<file path="src/rtl/local_memory_pkg.sv">
// rtl/local_memory_pkg.sv - shared types, constants and helpers for the local memory arbiter
package local_memory_pkg;

    typedef enum logic [1:0] {
        IDLE,
        ISSUE,
        CAPTURE,
        RESPOND
    } state_t;

    localparam logic [7:0] BYTE_FILL = 8'hFF;

    // Unselected byte lanes read back as BYTE_FILL so requesters never see stale bytes
    function automatic logic [31:0] merge_bytes(input logic [31:0] data, input logic [3:0] mask);
        logic [31:0] merged;
        merged = '0;
        for (int b = 0; b < 4; b++) begin
            merged[b*8 +: 8] = mask[b] ? data[b*8 +: 8] : BYTE_FILL;
        end
        return merged;
    endfunction

endpackage

</file>
<file path="src/rtl/round_robin_arbiter.sv">
// rtl/round_robin_arbiter.sv - combinational round-robin grant search starting after lastGrant
module round_robin_arbiter #(
    parameter int NUM_PORTS = 2,
    parameter int IDX_W     = $clog2(NUM_PORTS)
) (
    input  logic [NUM_PORTS-1:0] req,
    input  logic [IDX_W-1:0]     lastGrant,
    output logic                 grantValid,
    output logic [IDX_W-1:0]     grantIndex
);

    logic [IDX_W-1:0] idx;

    // Scan from farthest to nearest so the port right after lastGrant wins last-assignment
    always_comb begin
        grantValid = 1'b0;
        grantIndex = '0;
        idx        = '0;
        for (int k = NUM_PORTS; k >= 1; k--) begin
            idx = IDX_W'((int'(lastGrant) + k) % NUM_PORTS);
            if (req[idx]) begin
                grantValid = 1'b1;
                grantIndex = idx;
            end
        end
    end

endmodule

</file>
<file path="src/rtl/local_memory_arbiter_rw.sv">
// rtl/local_memory_arbiter_rw.sv - round-robin arbiter of NUM_PORTS requesters onto one SRAM RW port
module local_memory_arbiter_rw
    import local_memory_pkg::*;
#(
    parameter int NUM_PORTS         = 2,
    parameter int ADDRESS_SIZE      = 24,
    parameter int SRAM_ADDRESS_SIZE = 9
) (
    input  logic                            clk,
    input  logic                            rst_n,
    input  logic [NUM_PORTS-1:0]            portEnable,
    input  logic [NUM_PORTS-1:0]            portWriteEnable,
    input  logic [NUM_PORTS*ADDRESS_SIZE-1:0] portAddress,
    input  logic [NUM_PORTS*4-1:0]          portByteSelect,
    input  logic [NUM_PORTS*32-1:0]         portDataWrite,
    output logic [NUM_PORTS*32-1:0]         portDataRead,
    output logic [NUM_PORTS-1:0]            portBusy,
    output logic                            sram_select,
    output logic                            sram_writeEnable,
    output logic [SRAM_ADDRESS_SIZE-1:0]    sram_address,
    output logic [3:0]                      sram_writeMask,
    output logic [31:0]                     sram_dataWrite,
    input  logic [31:0]                     sram_dataRead
);

    localparam int IDX_W = $clog2(NUM_PORTS);

    logic [ADDRESS_SIZE-1:0] addr  [NUM_PORTS];
    logic [3:0]              bsel  [NUM_PORTS];
    logic [31:0]             wdata [NUM_PORTS];
    logic [NUM_PORTS-1:0]    in_range;
    logic [NUM_PORTS-1:0]    req;
    logic [NUM_PORTS-1:0]    done;

    state_t           state;
    logic [IDX_W-1:0] lastGrant;
    logic [IDX_W-1:0] grant;
    logic [31:0]      read_buffer;
    logic             grantValid;
    logic [IDX_W-1:0] grantIndex;
    logic             misaligned;

    for (genvar i = 0; i < NUM_PORTS; i++) begin : g_port
        assign addr[i]  = portAddress[i*ADDRESS_SIZE +: ADDRESS_SIZE];
        assign bsel[i]  = portByteSelect[i*4 +: 4];
        assign wdata[i] = portDataWrite[i*32 +: 32];

        // Addresses above this tile belong to another tile's decoder
        if (ADDRESS_SIZE > SRAM_ADDRESS_SIZE + 2) begin : g_range
            assign in_range[i] = (addr[i][ADDRESS_SIZE-1:SRAM_ADDRESS_SIZE+2] == '0);
        end else begin : g_full
            assign in_range[i] = 1'b1;
        end

        assign req[i]               = portEnable[i] & in_range[i];
        assign portBusy[i]          = req[i] & ~done[i];
        assign portDataRead[i*32 +: 32] = done[i] ? read_buffer : {4{BYTE_FILL}};
    end

    round_robin_arbiter #(
        .NUM_PORTS(NUM_PORTS),
        .IDX_W    (IDX_W)
    ) u_arbiter (
        .req       (req),
        .lastGrant (lastGrant),
        .grantValid(grantValid),
        .grantIndex(grantIndex)
    );

    assign misaligned = (addr[grantIndex][1:0] != 2'b00);

    always_ff @(posedge clk or negedge rst_n) begin
        if (!rst_n) begin
            state            <= IDLE;
            lastGrant        <= IDX_W'(NUM_PORTS - 1);
            grant            <= '0;
            done             <= '0;
            read_buffer      <= '1;
            sram_select      <= 1'b0;
            sram_writeEnable <= 1'b0;
            sram_address     <= '0;
            sram_writeMask   <= '0;
            sram_dataWrite   <= '0;
        end else begin
            done <= '0;
            case (state)
                IDLE: begin
                    if (grantValid) begin
                        lastGrant   <= grantIndex;
                        grant       <= grantIndex;
                        read_buffer <= '1;
                        if (misaligned) begin
                            done  <= NUM_PORTS'(1) << grantIndex;
                            state <= RESPOND;
                        end else begin
                            sram_select      <= 1'b1;
                            sram_writeEnable <= portWriteEnable[grantIndex];
                            sram_address     <= addr[grantIndex][SRAM_ADDRESS_SIZE+1:2];
                            sram_writeMask   <= bsel[grantIndex];
                            sram_dataWrite   <= wdata[grantIndex];
                            state            <= ISSUE;
                        end
                    end
                end
                ISSUE: begin
                    sram_select      <= 1'b0;
                    sram_writeEnable <= 1'b0;
                    if (sram_writeEnable) begin
                        done  <= NUM_PORTS'(1) << grant;
                        state <= RESPOND;
                    end else begin
                        state <= CAPTURE;
                    end
                end
                CAPTURE: begin
                    // writeMask still holds the requester's byte select for this read
                    read_buffer <= merge_bytes(sram_dataRead, sram_writeMask);
                    done        <= NUM_PORTS'(1) << grant;
                    state       <= RESPOND;
                end
                RESPOND: state <= IDLE;
                default: state <= IDLE;
            endcase
        end
    end

endmodule

</file>
<file path="config.mk">
export PLATFORM = asap7
export DESIGN_NAME = local_memory_arbiter_rw
export DESIGN_NICKNAME = d
export VERILOG_FILES = /design/src/rtl/local_memory_pkg.sv /design/src/rtl/round_robin_arbiter.sv /design/src/rtl/local_memory_arbiter_rw.sv
export SDC_FILE = /design/constraint.sdc
export NUM_CORES = 1
export LEC_CHECK = 0
export ABC_AREA = 1
export BUFFER_PORTS_ARGS = -buffer_cell BUFx2_ASAP7_75t_R
export CORE_UTILIZATION = 46
export CORNER = BC
export CTS_BUF_LIST = BUFx8_ASAP7_75t_R
export DETAILED_ROUTE_END_ITERATION = 8
export HOLD_SLACK_MARGIN = 5.0
export PLACE_DENSITY = 0.91
export SLEW_MARGIN = 20
export SYNTH_ARGS = -nofsm -noshare
export SYNTH_HDL_FRONTEND = slang
export SYNTH_HIERARCHICAL = 1
export SYNTH_MINIMUM_KEEP_SIZE = 0
export SYNTH_SLANG_ARGS = --single-unit
</file>
<file path="constraint.sdc">
# times in ps, capacitances in fF
create_clock -name clk -period 190 [get_ports clk]
set_input_delay 0 -clock clk [delete_from_list [all_inputs] [get_ports clk]]
set_output_delay 0 -clock clk [all_outputs]
set_load 2 [all_outputs]
</file>
# Yosys cells after proc, flatten, opt, wreduce, memory -nomap -nowiden
# Index checks and enable logic that the tools add are counted.
[totals]
ff_bits = 85
in_bits = 158
output_inout_bits = 113
wordCells = 82
[classes]
n_addsub = 2
order_cmp = 4
n_eq_ne = 5
shift = 2
muxes = 41
bitwise_logic = 8
reduce_logical = 10
[ops]
columns = ["cell", "n"]
rows = [
  ["32-bit 2-to-1 mux", 6],
  ["32-bit case mux with 2 select lines", 1],
  ["11-bit 2-to-1 mux", 3],
  ["8-bit 2-to-1 mux", 4],
  ["13-bit zero test", 2],
  ["1-bit 2-to-1 mux", 15],
  ["4-bit 2-to-1 mux", 3],
  ["2-bit 2-to-1 mux", 5],
  ["2-bit case mux with 4 select lines", 1],
  ["1-bit by 2-bit < comparator with 1-bit output, second input constant", 3],
  ["2-bit case mux with 3 select lines", 1],
  ["3-bit AND reduction", 2],
  ["2-bit nonzero test", 3],
  ["1-bit bitwise AND", 4],
  ["2-bit == test, second input constant", 2],
  ["2-bit inequality test, second input constant", 2],
  ["1-bit case mux with 2 select lines", 2],
  ["2-bit AND reduction", 2],
  ["1-bit by 1-bit << shifter with 2-bit output, first input constant", 2],
  ["1-bit inverter", 3],
  ["1-bit adder, second input constant", 2],
  ["2-bit by 1-bit == test with 1-bit output, second input constant", 1],
  ["2-bit greater-or-equal comparator, second input constant", 1],
  ["2-bit zero test", 1],
  ["1-bit inverter with 2-bit output", 1],
]

# Depth between registers and ports, before layout
# Gate-level depths: netlist of the first run.
[depth]
word_depth = 14
depth_mapped = 13
mapped_depth_nobuf = 12

# By module
# Netlist of the first run, hierarchy kept.
[by_module_without_submodules]
columns = ["mod", "n_inst", "cells_each", "area_each_um2", "seq_area_each_um2"]
rows = [
  ["local_memory_arbiter_rw", 1, 592, 77.332, 32.222],
  ["round_robin_arbiter", 1, 3, 0.262, 0.000],
]

# Worst setup path after synthesis of the first run
# Ideal clock, no wire load.
[synth_path]
path_kind = "input-to-reg"
startpoint = "input port portAddress[38]"
endpoint = "register sram_address[2]"
setup_ps = 14.9
arrival_ps = 177.6
required_time_ps = 175.1
path_slack_ps = -2.5
cell_stages = 13
n_path_buf = 1
cell_sequence = "NOR2x1 AND3x1 NAND2x1 NOR2x1 INVx2 AOI21x1 INVx4 NOR3x2 NOR2x2 NOR2x2 BUFx6f NAND2x1 NAND2x2"
[synth_via]
elab_chain_cells = 13
word_cells_on_any_way = 17
cone_classes = "mux (11); bitwise (3); reduce/logical (3)"
[synth_rtl]
columns = ["item", "line", "source"]
rows = [
  ["start: declaration", "local_memory_arbiter_rw.sv:13", "input logic [NUM_PORTS*ADDRESS_SIZE-1:0] portAddress,"],
  ["13-bit zero test *", "local_memory_arbiter_rw.sv:50", "assign in_range[i] = (addr[i][ADDRESS_SIZE-1:SRAM_ADDRESS_SIZE+2] == '0);"],
  ["1-bit bitwise AND *", "local_memory_arbiter_rw.sv:55", "assign req[i] = portEnable[i] & in_range[i];"],
  ["net req[1]", "local_memory_arbiter_rw.sv:32", "logic [NUM_PORTS-1:0] req;"],
  ["1-bit 2-to-1 mux (implied by the code) (2 in series)", "round_robin_arbiter.sv:21", "if (req[idx]) begin"],
  ["1-bit 2-to-1 mux", "round_robin_arbiter.sv:21", ""],
  ["1-bit 2-to-1 mux *", "round_robin_arbiter.sv:21", ""],
  ["net grantIndex", "local_memory_arbiter_rw.sv:40", "logic [IDX_W-1:0] grantIndex;"],
  ["1-bit inverter with 2-bit output (implied by the code) *", "local_memory_arbiter_rw.sv:70, local_memory_arbiter_rw.sv:98", ""],
  ["11-bit 2-to-1 mux (implied by the code) * (3 in series)", "local_memory_arbiter_rw.sv:98", "sram_address <= addr[grantIndex][SRAM_ADDRESS_SIZE+1:2];"],
  ["2-bit nonzero test", "local_memory_arbiter_rw.sv:70", "assign misaligned = (addr[grantIndex][1:0] != 2'b00);"],
  ["1-bit inverter (no line)", "n/a", ""],
  ["3-bit AND reduction (no line)", "n/a", ""],
  ["end signal: assignment", "local_memory_arbiter_rw.sv:98", ""],
  ["end: declaration", "local_memory_arbiter_rw.sv:20", "output logic [SRAM_ADDRESS_SIZE-1:0] sram_address,"],
]
# The timed path passes the listed nets; every way through them passes the cells marked *. The select of a mux whose other input is x is not followed.
# A chain may end at the register's enable or synchronous reset.

# Worst setup path in the final report of the first run
[layout_path]
startpoint = "register lastGrant"
endpoint = "register sram_dataWrite[11]"
[layout_via]
elab_chain_cells = 12
word_cells_on_any_way = 20
cone_classes = "add/sub (2); mux (14); bitwise (2); reduce/logical (2)"
[layout_rtl]
columns = ["item", "line", "source"]
rows = [
  ["start: declaration", "local_memory_arbiter_rw.sv:36", "logic [IDX_W-1:0] lastGrant;"],
  ["start signal: assignment", "local_memory_arbiter_rw.sv:75", "lastGrant <= IDX_W'(NUM_PORTS - 1);"],
  ["start signal: assignment", "local_memory_arbiter_rw.sv:89", "lastGrant <= grantIndex;"],
  ["1-bit adder", "round_robin_arbiter.sv:20", "idx = IDX_W'((int'(lastGrant) + k) % NUM_PORTS);"],
  ["1-bit 2-to-1 mux (implied by the code) (2 in series)", "round_robin_arbiter.sv:21", ""],
  ["1-bit 2-to-1 mux", "round_robin_arbiter.sv:21", ""],
  ["1-bit 2-to-1 mux *", "round_robin_arbiter.sv:21", ""],
  ["net grantIndex", "local_memory_arbiter_rw.sv:40", ""],
  ["1-bit inverter with 2-bit output (implied by the code) *", "local_memory_arbiter_rw.sv:70, local_memory_arbiter_rw.sv:100", ""],
  ["11-bit 2-to-1 mux (3 in series)", "n/a", ""],
  ["2-bit nonzero test", "local_memory_arbiter_rw.sv:70", ""],
  ["1-bit inverter (no line)", "n/a", ""],
  ["3-bit AND reduction (no line)", "n/a", ""],
  ["end signal: assignment", "local_memory_arbiter_rw.sv:100", "sram_dataWrite <= wdata[grantIndex];"],
  ["end: declaration", "local_memory_arbiter_rw.sv:22", "output logic [31:0] sram_dataWrite,"],
]
# Marks and branches as above.

==> metrics.yaml, run 1 <==
outcome:
  status: "finished, violations left"
  violations: "negative setup slack"
yosys:
  synth_comb_area_leader: "simple AND/OR/NAND/NOR gates"
  synth-seq-cells: 85
  synth_fa_ha_area_share_pct: 0
  synthesis.instances: 595
  synth-compound-area-share_pct: 13.19
  synth_simple_gate_area_share_pct: 35.42
  avgSynthCellArea_um2: 0.1304
  seq_area_frac_synth_pct: 41.53
  synth_xor_area_share_pct: 0
  synth_area_um2: 77.60
  synth_warnings: 33
  ys_types: 26
drt:
  firstDrtPassIters: 4
  vias: 7957
  wirelength_mm: 2.543
  wl_m2_um: 748
  wl_m3_mm: 1.301
  ant_nets: 0
  drc: 0
  dr_wl_m4_um: 375
  wire_per_inst_um: 1.894
  dr.first_iter.drc_count: 194
  vias_per_cell: 5.925
sta:
  worstMarginPinSlew_ps: 74.98
  drv_slew: 0
  timing.final.ws_setup_ps: -5.982
  timing.fmax_mhz: 5103
  fin_crit_sh_pct: 103.1
  finalCriticalPeriod_ps: 196.0
  slew_headroom_pct: 76.57
  final-setup-viol-count: 39
  rsz0062_at_grt: "yes"
  hold_violations: 0
  finClkSkew_ps: 2.393
  finalSetupTns_ps: -113.3
critical_path:
  start_kind: "flip-flop"
  ff2ff_path_depth: 10
  r2r-end: "sram_dataWrite[11]"
  crit_slowest_cell: "DFFASRHQNx1"
  r2r_slack_ps: -6
  worstPathRequired_ps: 218
  critPathMaxFanout: 7
  crit_path_end_kind: "flip-flop"
  arrival_ps: 224
  reg2reg_from: "lastGrant"
  cp_num_buf_inv: 4
  startpoint: "lastGrant"
  crit_chain: "INVx1, AOI21x1, BUFx3, NOR3x1, NOR2x2, NOR2x2, BUFx3, BUFx6f, NAND2x1, NAND2x1"
  cp_top_family: "simple AND/OR/NAND/NOR gates"
  worstSetupPathType: "flip-flop to flip-flop"
  slowest_delay_ps: 39
power_and_ir_drop:
  p_leak_uw: 0.08638
  ir_drop_mv: 5.649
  finalPower_uw: 1538
  clock_power_share_pct: 33.5
  p_per_area_nw_per_um2: 11700
  p_sw_uw: 593.9
  pwr-share-comb_pct: 34.0
  swShare_pct: 38.62
  intPower_uw: 943.7
  seq_power_share_pct: 32.4
floorplanning:
  start_util_pct: 47.18
  die_w_um: 14.99
  core_area_um2: 164.5
  rows: 47
  fp.dieH_um: 14.99
  dieArea_um2: 224.6
  io_pins: 271
clocking:
  clk_pin_slew_ps: 17
  cts_root_buf: "BUFx8"
  cts_tree: "done"
  clk_latency_ps: 42
  cts_sinks: 85
  cts_buffer_depth: 2
  numCtsBuffers: 9
  ctsHtreeMaxLevel: 3
global_routing:
  grt_remaining_overflow: 0
  grtUsageTotal_pct: 12.66
  grt_pass1_vias: 7527
  grt_pass1_wl_mm: 3.693
  grt_max_degree: 43
final_layout:
  num_antenna_cells: 0
  utilization_pct: 79.91
  syn2layout_area_growth_pct: 69.37
  final_area_um2: 131.4
  layout.nets: 1402
  drive_gt1_share_pct: 57.73
placed_design:
  gp_congestion: 0.5933
  place_area_um2: 104.3
  hpwl_mm: 1.483
  io_buffers: 270
hold_path:
  min_path_type: "input pin to flip-flop"
  worst_hold_startpoint: "portAddress[27]"
  holdPathEnd: "sram_address[1]"
  whs_path_depth: 6
job:
  drv_cap: 0
## kinds of logic (layout without fill, tap and decap cells)
| kind of cell | after synthesis | in the layout |
|---|---|---|
| buffers and inverters | 127 | 697 |
| AOI/OAI and AO/OA | 92 | 92 |
| DFF | 85 | 85 |
| and+or+nand+nor | 290 | 290 |
| other | 1 | 85 |
## per-layer routing
metal	part of all wire [%]	vias up	track usage, %
M7	0	-	0
M6	0	0	0
M5	4.6	0	3.781
M4	15	123	6.151
M3	51	706	26.34
M2	29	4119	25.55
M1	-	3009	-
## synthesized netlist by cell type (all sizes together)
| master | instances | share of area, % |
|---|---|---|
| NAND2 | 206 | 25 |
| INV | 98 | 5.6 |
| DFFASRHQN | 85 | 42 |
| AND2 | 49 | 5.6 |
| AO21 | 48 | 5.4 |
| AOI22 | 32 | 6.0 |
| BUF | 29 | 4.2 |
| NOR2 | 22 | 2.6 |
| AND3 | 4 | 0.45 |
| NAND3 | 4 | 0.83 |
| NOR3 | 4 | 1.0 |
| OA21 | 4 | 0.53 |
| OAI21 | 4 | 0.60 |
| AO22 | 2 | 0.34 |
| AOI21 | 2 | 0.30 |
| OR2 | 1 | 0.11 |
| TIEHI | 1 | 0.056 |
## worst max-delay path by stage
stage	end	slack, ps	cells after the start
global placement	sram_dataWrite[8]	-18	14
detailed placement	sram_dataWrite[10]	-20	14
finish	sram_dataWrite[11]	-6	10
CTS	sram_writeMask[3]	-3	9
global route	sram_dataWrite[14]	-12	11
floorplan	sram_address[2]	-2	13
## final cells by class
| cell class | count | area, µm² |
|---|---|---|
| clock buffers | 9 | 1.575 |
| clock inverters | 7 | 1.079 |
| fillers | 638 | 33.04 |
| inverters | 98 | 4.359 |
| multi-input cells | 382 | 40.20 |
| flip-flops and latches | 85 | 32.22 |
| well taps | 94 | 2.741 |
| tie cells | 85 | 3.718 |
| repair buffers | 583 | 45.53 |
## metrics by stage
stage | worst slack [ps] | cells | hold WS (ps)
final | -5.982 | 1343 | 2.271
after global routing | -12.07 | 1343 | 5.051
after CTS | -2.937 | 1286 | -5.768
after detailed placement | -20.47 | 1049 | 13.16
after global placement | -17.66 | 1049 | 12.89
after floorplan | -2.466 | 679 | -25.79
## power by group through the flow
stage          Clock (µW)  Combinational, µW  Sequential [µW]
5_1_grt               539                544              500
3_5_place_dp            0                394              509
3_3_place_gp            0                391              509
2_1_floorplan           0                273              500
6_report              516                523              499
4_1_cts               521                487              497
## registers in the layout, indices dropped and copies added, names as in the netlist
register and flops:
sram_writeEnable 1, state 2, lastGrant 1, grant 1, sram_address 9, sram_dataWrite 32, sram_select 1, read_buffer 32
sram_writeMask 4, done 2
## repair_timing
item,in CTS,in global routing
pin swaps,9,33
hold buffers,215,41
endpoints found under the setup margin,26,60
resized for setup,25,42
cloned,2,7
endpoints found under the hold margin,165,41
setup buffers,5,10
## worst reg2reg max path, stage by stage, from the launching register on
cell	delay, ps
DFFASRHQNx1	39
INVx1	11
AOI21x1	15
BUFx3	20
NOR3x1	14
NOR2x2	14
NOR2x2	14
BUFx3	17
BUFx6f	15
NAND2x1	12
NAND2x1	11
## layout by cell type (no fill, tap or decap), types with 9 or more instances in the layout
cell | synthesis | routed
BUFx8 | 0 | 9
BUFx2 | 18 | 526
NAND2x1 | 185 | 146
DFFASRHQNx1 | 85 | 85
AND2x2 | 48 | 48
AOI22x1 | 32 | 32
AO21x1 | 48 | 47
INVx1 | 96 | 96
BUFx6f | 5 | 15
TIEHIx1 | 1 | 85
NOR2x1 | 20 | 19
BUFx3 | 2 | 31
NAND2x2 | 21 | 60
Power figures use the tool's default switching activity.
==> inputs of run 2 (changes only) <==
--- a/config.mk
+++ b/config.mk
@@ -7,7 +7,7 @@
 export LEC_CHECK = 0
 export ABC_AREA = 1
 export BUFFER_PORTS_ARGS = -buffer_cell BUFx2_ASAP7_75t_R
-export CORE_UTILIZATION = 46
+export CORE_UTILIZATION = 47
 export CORNER = BC
 export CTS_BUF_LIST = BUFx8_ASAP7_75t_R
 export DETAILED_ROUTE_END_ITERATION = 8
@@ -16,6 +16,4 @@
 export SLEW_MARGIN = 20
 export SYNTH_ARGS = -nofsm -noshare
 export SYNTH_HDL_FRONTEND = slang
-export SYNTH_HIERARCHICAL = 1
-export SYNTH_MINIMUM_KEEP_SIZE = 0
 export SYNTH_SLANG_ARGS = --single-unit
==> run 2 against run 1 <==
Effect of this change:
- the run still ends with negative setup slack unresolved
- power grew 67%
- non-clock buffer count grew 3
- first-iteration DRC count shrank 29%
- design area grew 4.6%
- sequential power grew 110%
- fmax grew 2.5%
- register-to-register slack gained 5 ps
- clock power shrank 4%
- cell count grew 5.1%
- critical path type unchanged
- critical endpoint is now sram_address[8]
==> metrics.yaml, run 2 <==
outcome:
  status: "finished, violations left"
  violations: "negative setup slack"
floorplanning:
  fp.dieH_um: 15.55  # +3.7%
  core_area_um2: 178.6  # +8.6%
  dieArea_um2: 241.6  # +7.6%
  start_util_pct: 48.29  # +1.1 points
  rows: 49  # +4.3%
  die_w_um: 15.55  # +3.7%
  io_pins: 271  # unchanged
critical_path:
  crit_path_end_kind: "flip-flop"
  worstSetupPathType: "flip-flop to flip-flop"
  critPathMaxFanout: 6  # -1
  start_kind: "flip-flop"
  arrival_ps: 218  # -6 ps
  worstPathRequired_ps: 217  # about the same
  reg2reg_from: "lastGrant"
  startpoint: "lastGrant"
sta:
  finClkSkew_ps: 2.184  # -0.2092 ps
  final-setup-viol-count: 15  # -62%
  finalCriticalPeriod_ps: 191.2  # -4.788 ps
  hold_violations: 0  # unchanged
  fin_crit_sh_pct: 100.6  # -2.5 points
  timing.final.ws_setup_ps: -1.194  # +4.788 ps
  slew_headroom_pct: 70.70  # -5.9 points
  drv_slew: 0  # unchanged
  timing.fmax_mhz: 5230  # +2.5%
  worstMarginPinSlew_ps: 93.76  # +18.78 ps
  rsz0062_at_grt: "yes"
placed_design:
  gp_congestion: 0.5942  # +0.15%
  pre_cts_ws_ps: 3.724  # +24.19 ps
  dp.cells: 1116  # +6.4%
  io_buffers: 270  # unchanged
  hpwl_mm: 1.659  # +12%
final_layout:
  largestRegisters: "read_buffer: 32 flops, sram_dataWrite: 32 flops, sram_address: 9 flops"
  mostFrequentLayoutCell: "BUFx2"
  layout.nets: 1467  # +4.6%
  drive_gt1_share_pct: 51.79  # -5.9 points
  nFillCells: 676  # +6.0%
  multi_input_area_um2: 43.52  # +8.3%
  syn2layout_area_growth_pct: 59.37
  num_antenna_cells: 0  # unchanged
  final_cell_mix: "BUFx2 (529), INVx1 (137), NAND2x1 (117)"
  seq_area_um2: 32.22  # unchanged
  stdcell_count: 1411  # +5.1%
drt:
  dr.first_iter.drc_count: 138  # -29%
  ant_nets: 0  # unchanged
  wire_per_inst_um: 1.925  # +1.7%
  firstDrtPassIters: 5  # +1
  wirelength_mm: 2.716  # +6.8%
  drc: 0  # unchanged
  vias_per_cell: 6.052  # +2.2%
  vias: 8540  # +7.3%
global_routing:
  use_m2_pct: 24.48  # -1.1 points
  grtUsagem4_pct: 4.219  # -1.9 points
  grt_max_degree: 35  # -19%
  grtUsageTotal_pct: 12.65  # about the same
  grt_pass1_vias: 8027  # +6.6%
  grt_remaining_overflow: 0  # unchanged
  grt_pass1_wl_mm: 3.949  # +6.9%
  m3_usage_pct: 27.75  # +1.4 points
  busiest_layer: "M3"
power_and_ir_drop:
  seq_power_share_pct: 40.1  # +7.7 points
  swShare_pct: 39.32  # +0.70 points
  pwr-share-comb_pct: 40.6  # +6.6 points
  p_per_area_nw_per_um2: 18720  # +60%
  intPower_uw: 1561  # +65%
  ir_drop_mv: 9.889  # +75%
  p_sw_uw: 1012  # +70%
  clock_power_share_pct: 19.3  # -14 points
  p_leak_uw: 0.09207  # +6.6%
yosys:
  synth_common_cells: "INVx1 (137), NAND2x1 (118), OAI21x1 (95)"
  synth_warnings: 1  # -97%
  netlist.area_leader.share_pct: 37.36  # -4.2 points
  synthMostInstantiatedCell: "INVx1"
  avgSynthCellArea_um2: 0.1305  # about the same
  seq_area_frac_synth_pct: 37.36  # -4.2 points
  synthArstFlopShare_pct: 100.0  # unchanged
  ys_types: 25  # -3.8%
  synth_area_um2: 86.24  # +11%
  synthTopCellsByArea: "DFFASRHQNx1 (37%), OAI21x1 (13%), NAND2x1 (12%)"
  synth-seq-cells: 85  # unchanged
  synthesis.instances: 661  # +11%
  yosys.area.top_type: "DFFASRHQNx1"
  ys.flop_type: "DFFASRHQNx1"
hold_path:
  min_path_type: "input pin to flip-flop"
  worst_hold_startpoint: "portDataWrite[13]"
clocking:
  cts_root_buf: "BUFx8"
  cts_buffer_depth: 2  # unchanged
  clk_pin_slew_ps: 13  # -4 ps
  ctsHtreeMaxLevel: 3  # unchanged
  numCtsBuffers: 9  # unchanged
  cts_sinks: 85  # unchanged
  cts_tree: "done"
  clk_latency_ps: 41  # about the same
job:
  drv_cap: 0  # unchanged
run 2: what timing repair did:
item | in CTS | in global routing
endpoints found under the hold margin | 106 | 32
gates resized for setup | 0 | 25
hold buffers | 227 | 32
setup endpoints to repair | 0 | 37
setup buffers | 0 | 16
run 2: final cells by class:
type / instances / area share (%)
clock buffer: 10 / 1.273
tie: 85 / 2.705
sequential: 85 / 23.44
timing repair buffer: 586 / 33.96
tap: 98 / 2.079
clock inverter: 5 / 0.2440
multi-input combinational: 399 / 31.66
inverter: 143 / 4.636
run 2: power by group through the flow:
stage | sequential (µW) | clock [µW] | combinational [µW]
finish | 1030 | 496 | 1040
global route | 1040 | 518 | 1090
CTS | 1030 | 495 | 1010
detailed placement | 1040 | 0 | 900
global placement | 1040 | 0 | 886
floorplan | 1030 | 0 | 641
run 2: worst max-delay path: stages (launching register included):
cell,delay (ps)
DFFASRHQNx1,45
INVx2,13
NAND3x2,14
AOI21x1,14
INVx2,10
AOI21x1,10
BUFx6f,18
BUFx24,21
BUFx3,17
OAI21x1,9
run 2: path summary, 6_finish.rpt:
| check | end | slack [ps] | cells past startpoint |
|---|---|---|---|
| min in group asynchronous | sram_writeMask[2] | 13 | 5 |
| max in group asynchronous | read_buffer[3] | 137 | 5 |
| hold reg to reg | sram_writeMask[0] | 38 | 1 |
| setup / recovery | sram_address[8] | -1 | 9 |
| setup reg to reg | sram_address[8] | -1 | 9 |
| hold / removal | sram_dataWrite[13] | 8 | 7 |
run 2: cell families after synthesis:
family / Yosys count / share of synthesized area [%]
AOI/OAI and AO/OA: 139 / 18.70
buffers and inverters: 176 / 12.34
DFF: 85 / 37.36
other: 1 / 0.05072
and+or+nand+nor: 260 / 31.55
run 2: metrics by stage:
step | setup TNS [ps] | total power, µW | area [µm²] | util, % | hold slack [ps]
global placement | 0 | 1922 | 112.5 | 62.99 | 8.488
global route | -184.9 | 2644 | 137.4 | 76.96 | 7.591
CTS | 0 | 2526 | 131.1 | 73.42 | -2.798
finish | -7.010 | 2573 | 137.4 | 76.96 | 8.079
detailed placement | 0 | 1941 | 112.5 | 62.99 | 8.322
floorplan | 0 | 1669 | 89.93 | - | -25.79
run 2: routing by layer:
| metal | routed length [µm] | up-vias |
|---|---|---|
| M2 | 788 | 4476 |
| M7 | 0 | - |
| M5 | 168 | 0 |
| M1 | - | 3207 |
| M4 | 311 | 166 |
| M3 | 1448 | 691 |
| M6 | 0 | 0 |
==> inputs of run 3 (changes only) <==
--- a/config.mk
+++ b/config.mk
@@ -7,12 +7,15 @@
 export LEC_CHECK = 0
 export ABC_AREA = 1
 export BUFFER_PORTS_ARGS = -buffer_cell BUFx2_ASAP7_75t_R
-export CORE_UTILIZATION = 47
+export CELL_PAD_IN_SITES_DETAIL_PLACEMENT = 1
+export CELL_PAD_IN_SITES_GLOBAL_PLACEMENT = 2
+export CORE_UTILIZATION = 28
 export CORNER = BC
 export CTS_BUF_LIST = BUFx8_ASAP7_75t_R
 export DETAILED_ROUTE_END_ITERATION = 8
+export GPL_TIMING_DRIVEN = 0
 export HOLD_SLACK_MARGIN = 5.0
-export PLACE_DENSITY = 0.91
+export PLACE_DENSITY = 0.9
 export SLEW_MARGIN = 20
 export SYNTH_ARGS = -nofsm -noshare
 export SYNTH_HDL_FRONTEND = slang
==> run 3 against run 2 <==
Effect of this change:
- the run now ends clean
- worst hold slack worse by 2.3 ps
- flip-flop and latch count unchanged
- sequential power about the same
- wire length up 5.9%
- worst setup slack better by 1.9 ps
- global-route usage down 3.8 points
==> metrics.yaml, run 3 (synthesized netlist as in run 2, its figures left out) <==
sta:
  final-setup-viol-count: 0  # -15
  worstMarginPinSlew_ps: 107.7  # +13.99 ps
  rsz0062_at_grt: "yes"
  finalCriticalPeriod_ps: 189.3  # -1.884 ps
  hold_violations: 0  # unchanged
  timing.hold.ws_ps: 5.745  # -2.334 ps
  timing.final.ws_setup_ps: 0.6899  # +1.884 ps
  finalSetupTns_ps: 0  # +7.010 ps
  fin_crit_sh_pct: 99.64  # -0.99 points
  finClkSkew_ps: 2.581  # +0.3971 ps
  timing.fmax_mhz: 5282  # +1.0%
  drv_slew: 0  # unchanged
  slew_headroom_pct: 66.33  # -4.4 points
final_layout:
  num_antenna_cells: 0  # unchanged
  syn2layout_area_growth_pct: 58.90
  largestRegisters: "read_buffer: 32 flops, sram_dataWrite: 32 flops, sram_address: 9 flops"
  final_cell_mix: "BUFx2 (553), INVx1 (136), NAND2x1 (118)"
  nFillCells: 2156  # +220%
  utilization_pct: 45.33  # -32 points
  drive_gt1_share_pct: 51.60  # -0.19 points
  mostFrequentLayoutCell: "BUFx2"
  layout.nets: 1463  # -0.27%
drt:
  firstDrtPassIters: 4  # -1
  vias: 8216  # -3.8%
  drc: 0  # unchanged
  ant_nets: 0  # unchanged
  wire_per_inst_um: 2.001  # +3.9%
  dr.first_iter.drc_count: 154  # +12%
  vias_per_cell: 5.713  # -5.6%
  wirelength_mm: 2.877  # +5.9%
placed_design:
  hpwl_mm: 1.940  # +17%
  io_buffers: 270  # unchanged
  gp_congestion: 0.5364  # -9.7%
  pre_cts_ws_ps: -17.18  # -20.91 ps
critical_path:
  critPathMaxFanout: 10  # +4
  crit_chain: "INVx2, NAND3x2, AOI21x1, INVx2, AOI21x1, BUFx12f, BUFx4f, OAI21x1"
  crit_slowest_cell: "DFFASRHQNx1"
  crit_path_end_kind: "flip-flop"
  worstSetupPathType: "flip-flop to flip-flop"
  cp_num_buf_inv: 4  # -1
  arrival_ps: 217  # about the same
  start_kind: "flip-flop"
  cp_top_family: "buffers and inverters"
  slowest_delay_ps: 47  # +2 ps
  worstPathRequired_ps: 218  # about the same
floorplanning:
  start_util_pct: 28.53  # -20 points
  fp.dieH_um: 19.55  # +26%
  rows: 64  # +31%
  die_w_um: 19.55  # +26%
  dieArea_um2: 382.2  # +58%
  core_area_um2: 302.3  # +69%
  io_pins: 271  # unchanged
global_routing:
  grtUsageTotal_pct: 8.867  # -3.8 points
  grt_pass1_wl_mm: 4.297  # +8.8%
  grt_pass1_vias: 8338  # +3.9%
  grt_remaining_overflow: 0  # unchanged
  grt_max_degree: 45  # +29%
clocking:
  cts_buffer_depth: 2  # unchanged
  clk_pin_slew_ps: 17  # +4 ps
  ctsHtreeMaxLevel: 3  # unchanged
  cts_sinks: 85  # unchanged
  cts_root_buf: "BUFx8"
  cts_tree: "done"
  numCtsBuffers: 9  # unchanged
  clk_latency_ps: 42  # about the same
power_and_ir_drop:
  pwr-share-comb_pct: 40.2  # -0.4 points
  p_sw_uw: 1050  # +3.7%
  seq_power_share_pct: 39.6  # -0.5 points
  clock_power_share_pct: 20.2  # +0.9 points
  ir_drop_mv: 4.980  # -50%
  intPower_uw: 1562  # about the same
  p_per_area_nw_per_um2: 19060  # +1.8%
  p_leak_uw: 0.08929  # -3.0%
  finalPower_uw: 2612  # +1.5%
  swShare_pct: 40.19  # +0.87 points
hold_path:
  min_path_type: "input pin to flip-flop"
outcome:
  status: "completed"
job:
  drv_cap: 0  # unchanged
-- run 3: stage by stage --
| stage | std cells | cell area (µm²) |
|---|---|---|
| after global placement | 1143 | 113.3 |
| after CTS | 1397 | 133.7 |
| final | 1438 | 137.0 |
| after global routing | 1438 | 137.0 |
| after floorplan | 745 | 89.93 |
| after detailed placement | 1145 | 114.0 |
-- run 3: per-layer routing --
layer / global-route usage (%) / up-vias / wire, µm
M1: - / 3200 / -
M2: 17.87 / 4357 / 1002
M3: 18.73 / 493 / 1445
M4: 3.318 / 166 / 263
M5: 3.177 / 0 / 164
M6: 0 / 0 / 0
M7: 0 / - / 0
-- run 3: final timing paths --
path                       slack, ps               from                  to  cells after the start
min reg2reg                       38    sram_address[7]     sram_address[7]                      1
max reg2reg                      0.7          lastGrant     sram_address[0]                      8
min in group asynchronous          7              rst_n  sram_dataWrite[30]                      5
max in group asynchronous         87              rst_n           lastGrant                      6
max                              0.7          lastGrant     sram_address[0]                      8
min                                6  sram_dataRead[16]     read_buffer[16]                      6
-- run 3: power groups by stage --
stage	clock, µW	combinational, µW	sequential [µW]
CTS	534	1020	1040
floorplan	0	641	1030
global placement	0	894	1050
global route	553	1100	1050
detailed placement	0	910	1050
finish	528	1050	1040
-- run 3: cell type report --
cell class              count  area, µm²  area share [%]
multi-input cells         399      43.33           31.62
repair buffers            549      40.58           29.61
flip-flops and latches     85      32.22           23.51
inverters                 143      6.371           4.649
plain buffers              33      4.636           3.383
well taps                 128      3.732           2.724
tie cells                  85      3.718           2.713
clock buffers               9      1.575           1.149
clock inverters             7     0.8748          0.6384
-- run 3: worst register-to-register path, stage by stage (launching register included) --
cell	delay, ps
DFFASRHQNx1	47
INVx2	15
NAND3x2	18
AOI21x1	14
INVx2	11
AOI21x1	12
BUFx12f	21
BUFx4f	24
OAI21x1	14
-- run 3: timing repair --
| action | in CTS | in global routing |
|---|---|---|
| hold buffers | 234 | 40 |
| gates resized for setup | 3 | 7 |
| hold endpoints to repair | 168 | 25 |
| pin swaps | 0 | 1 |
| setup endpoints to repair | 45 | 45 |
| setup buffers | 2 | 1 |
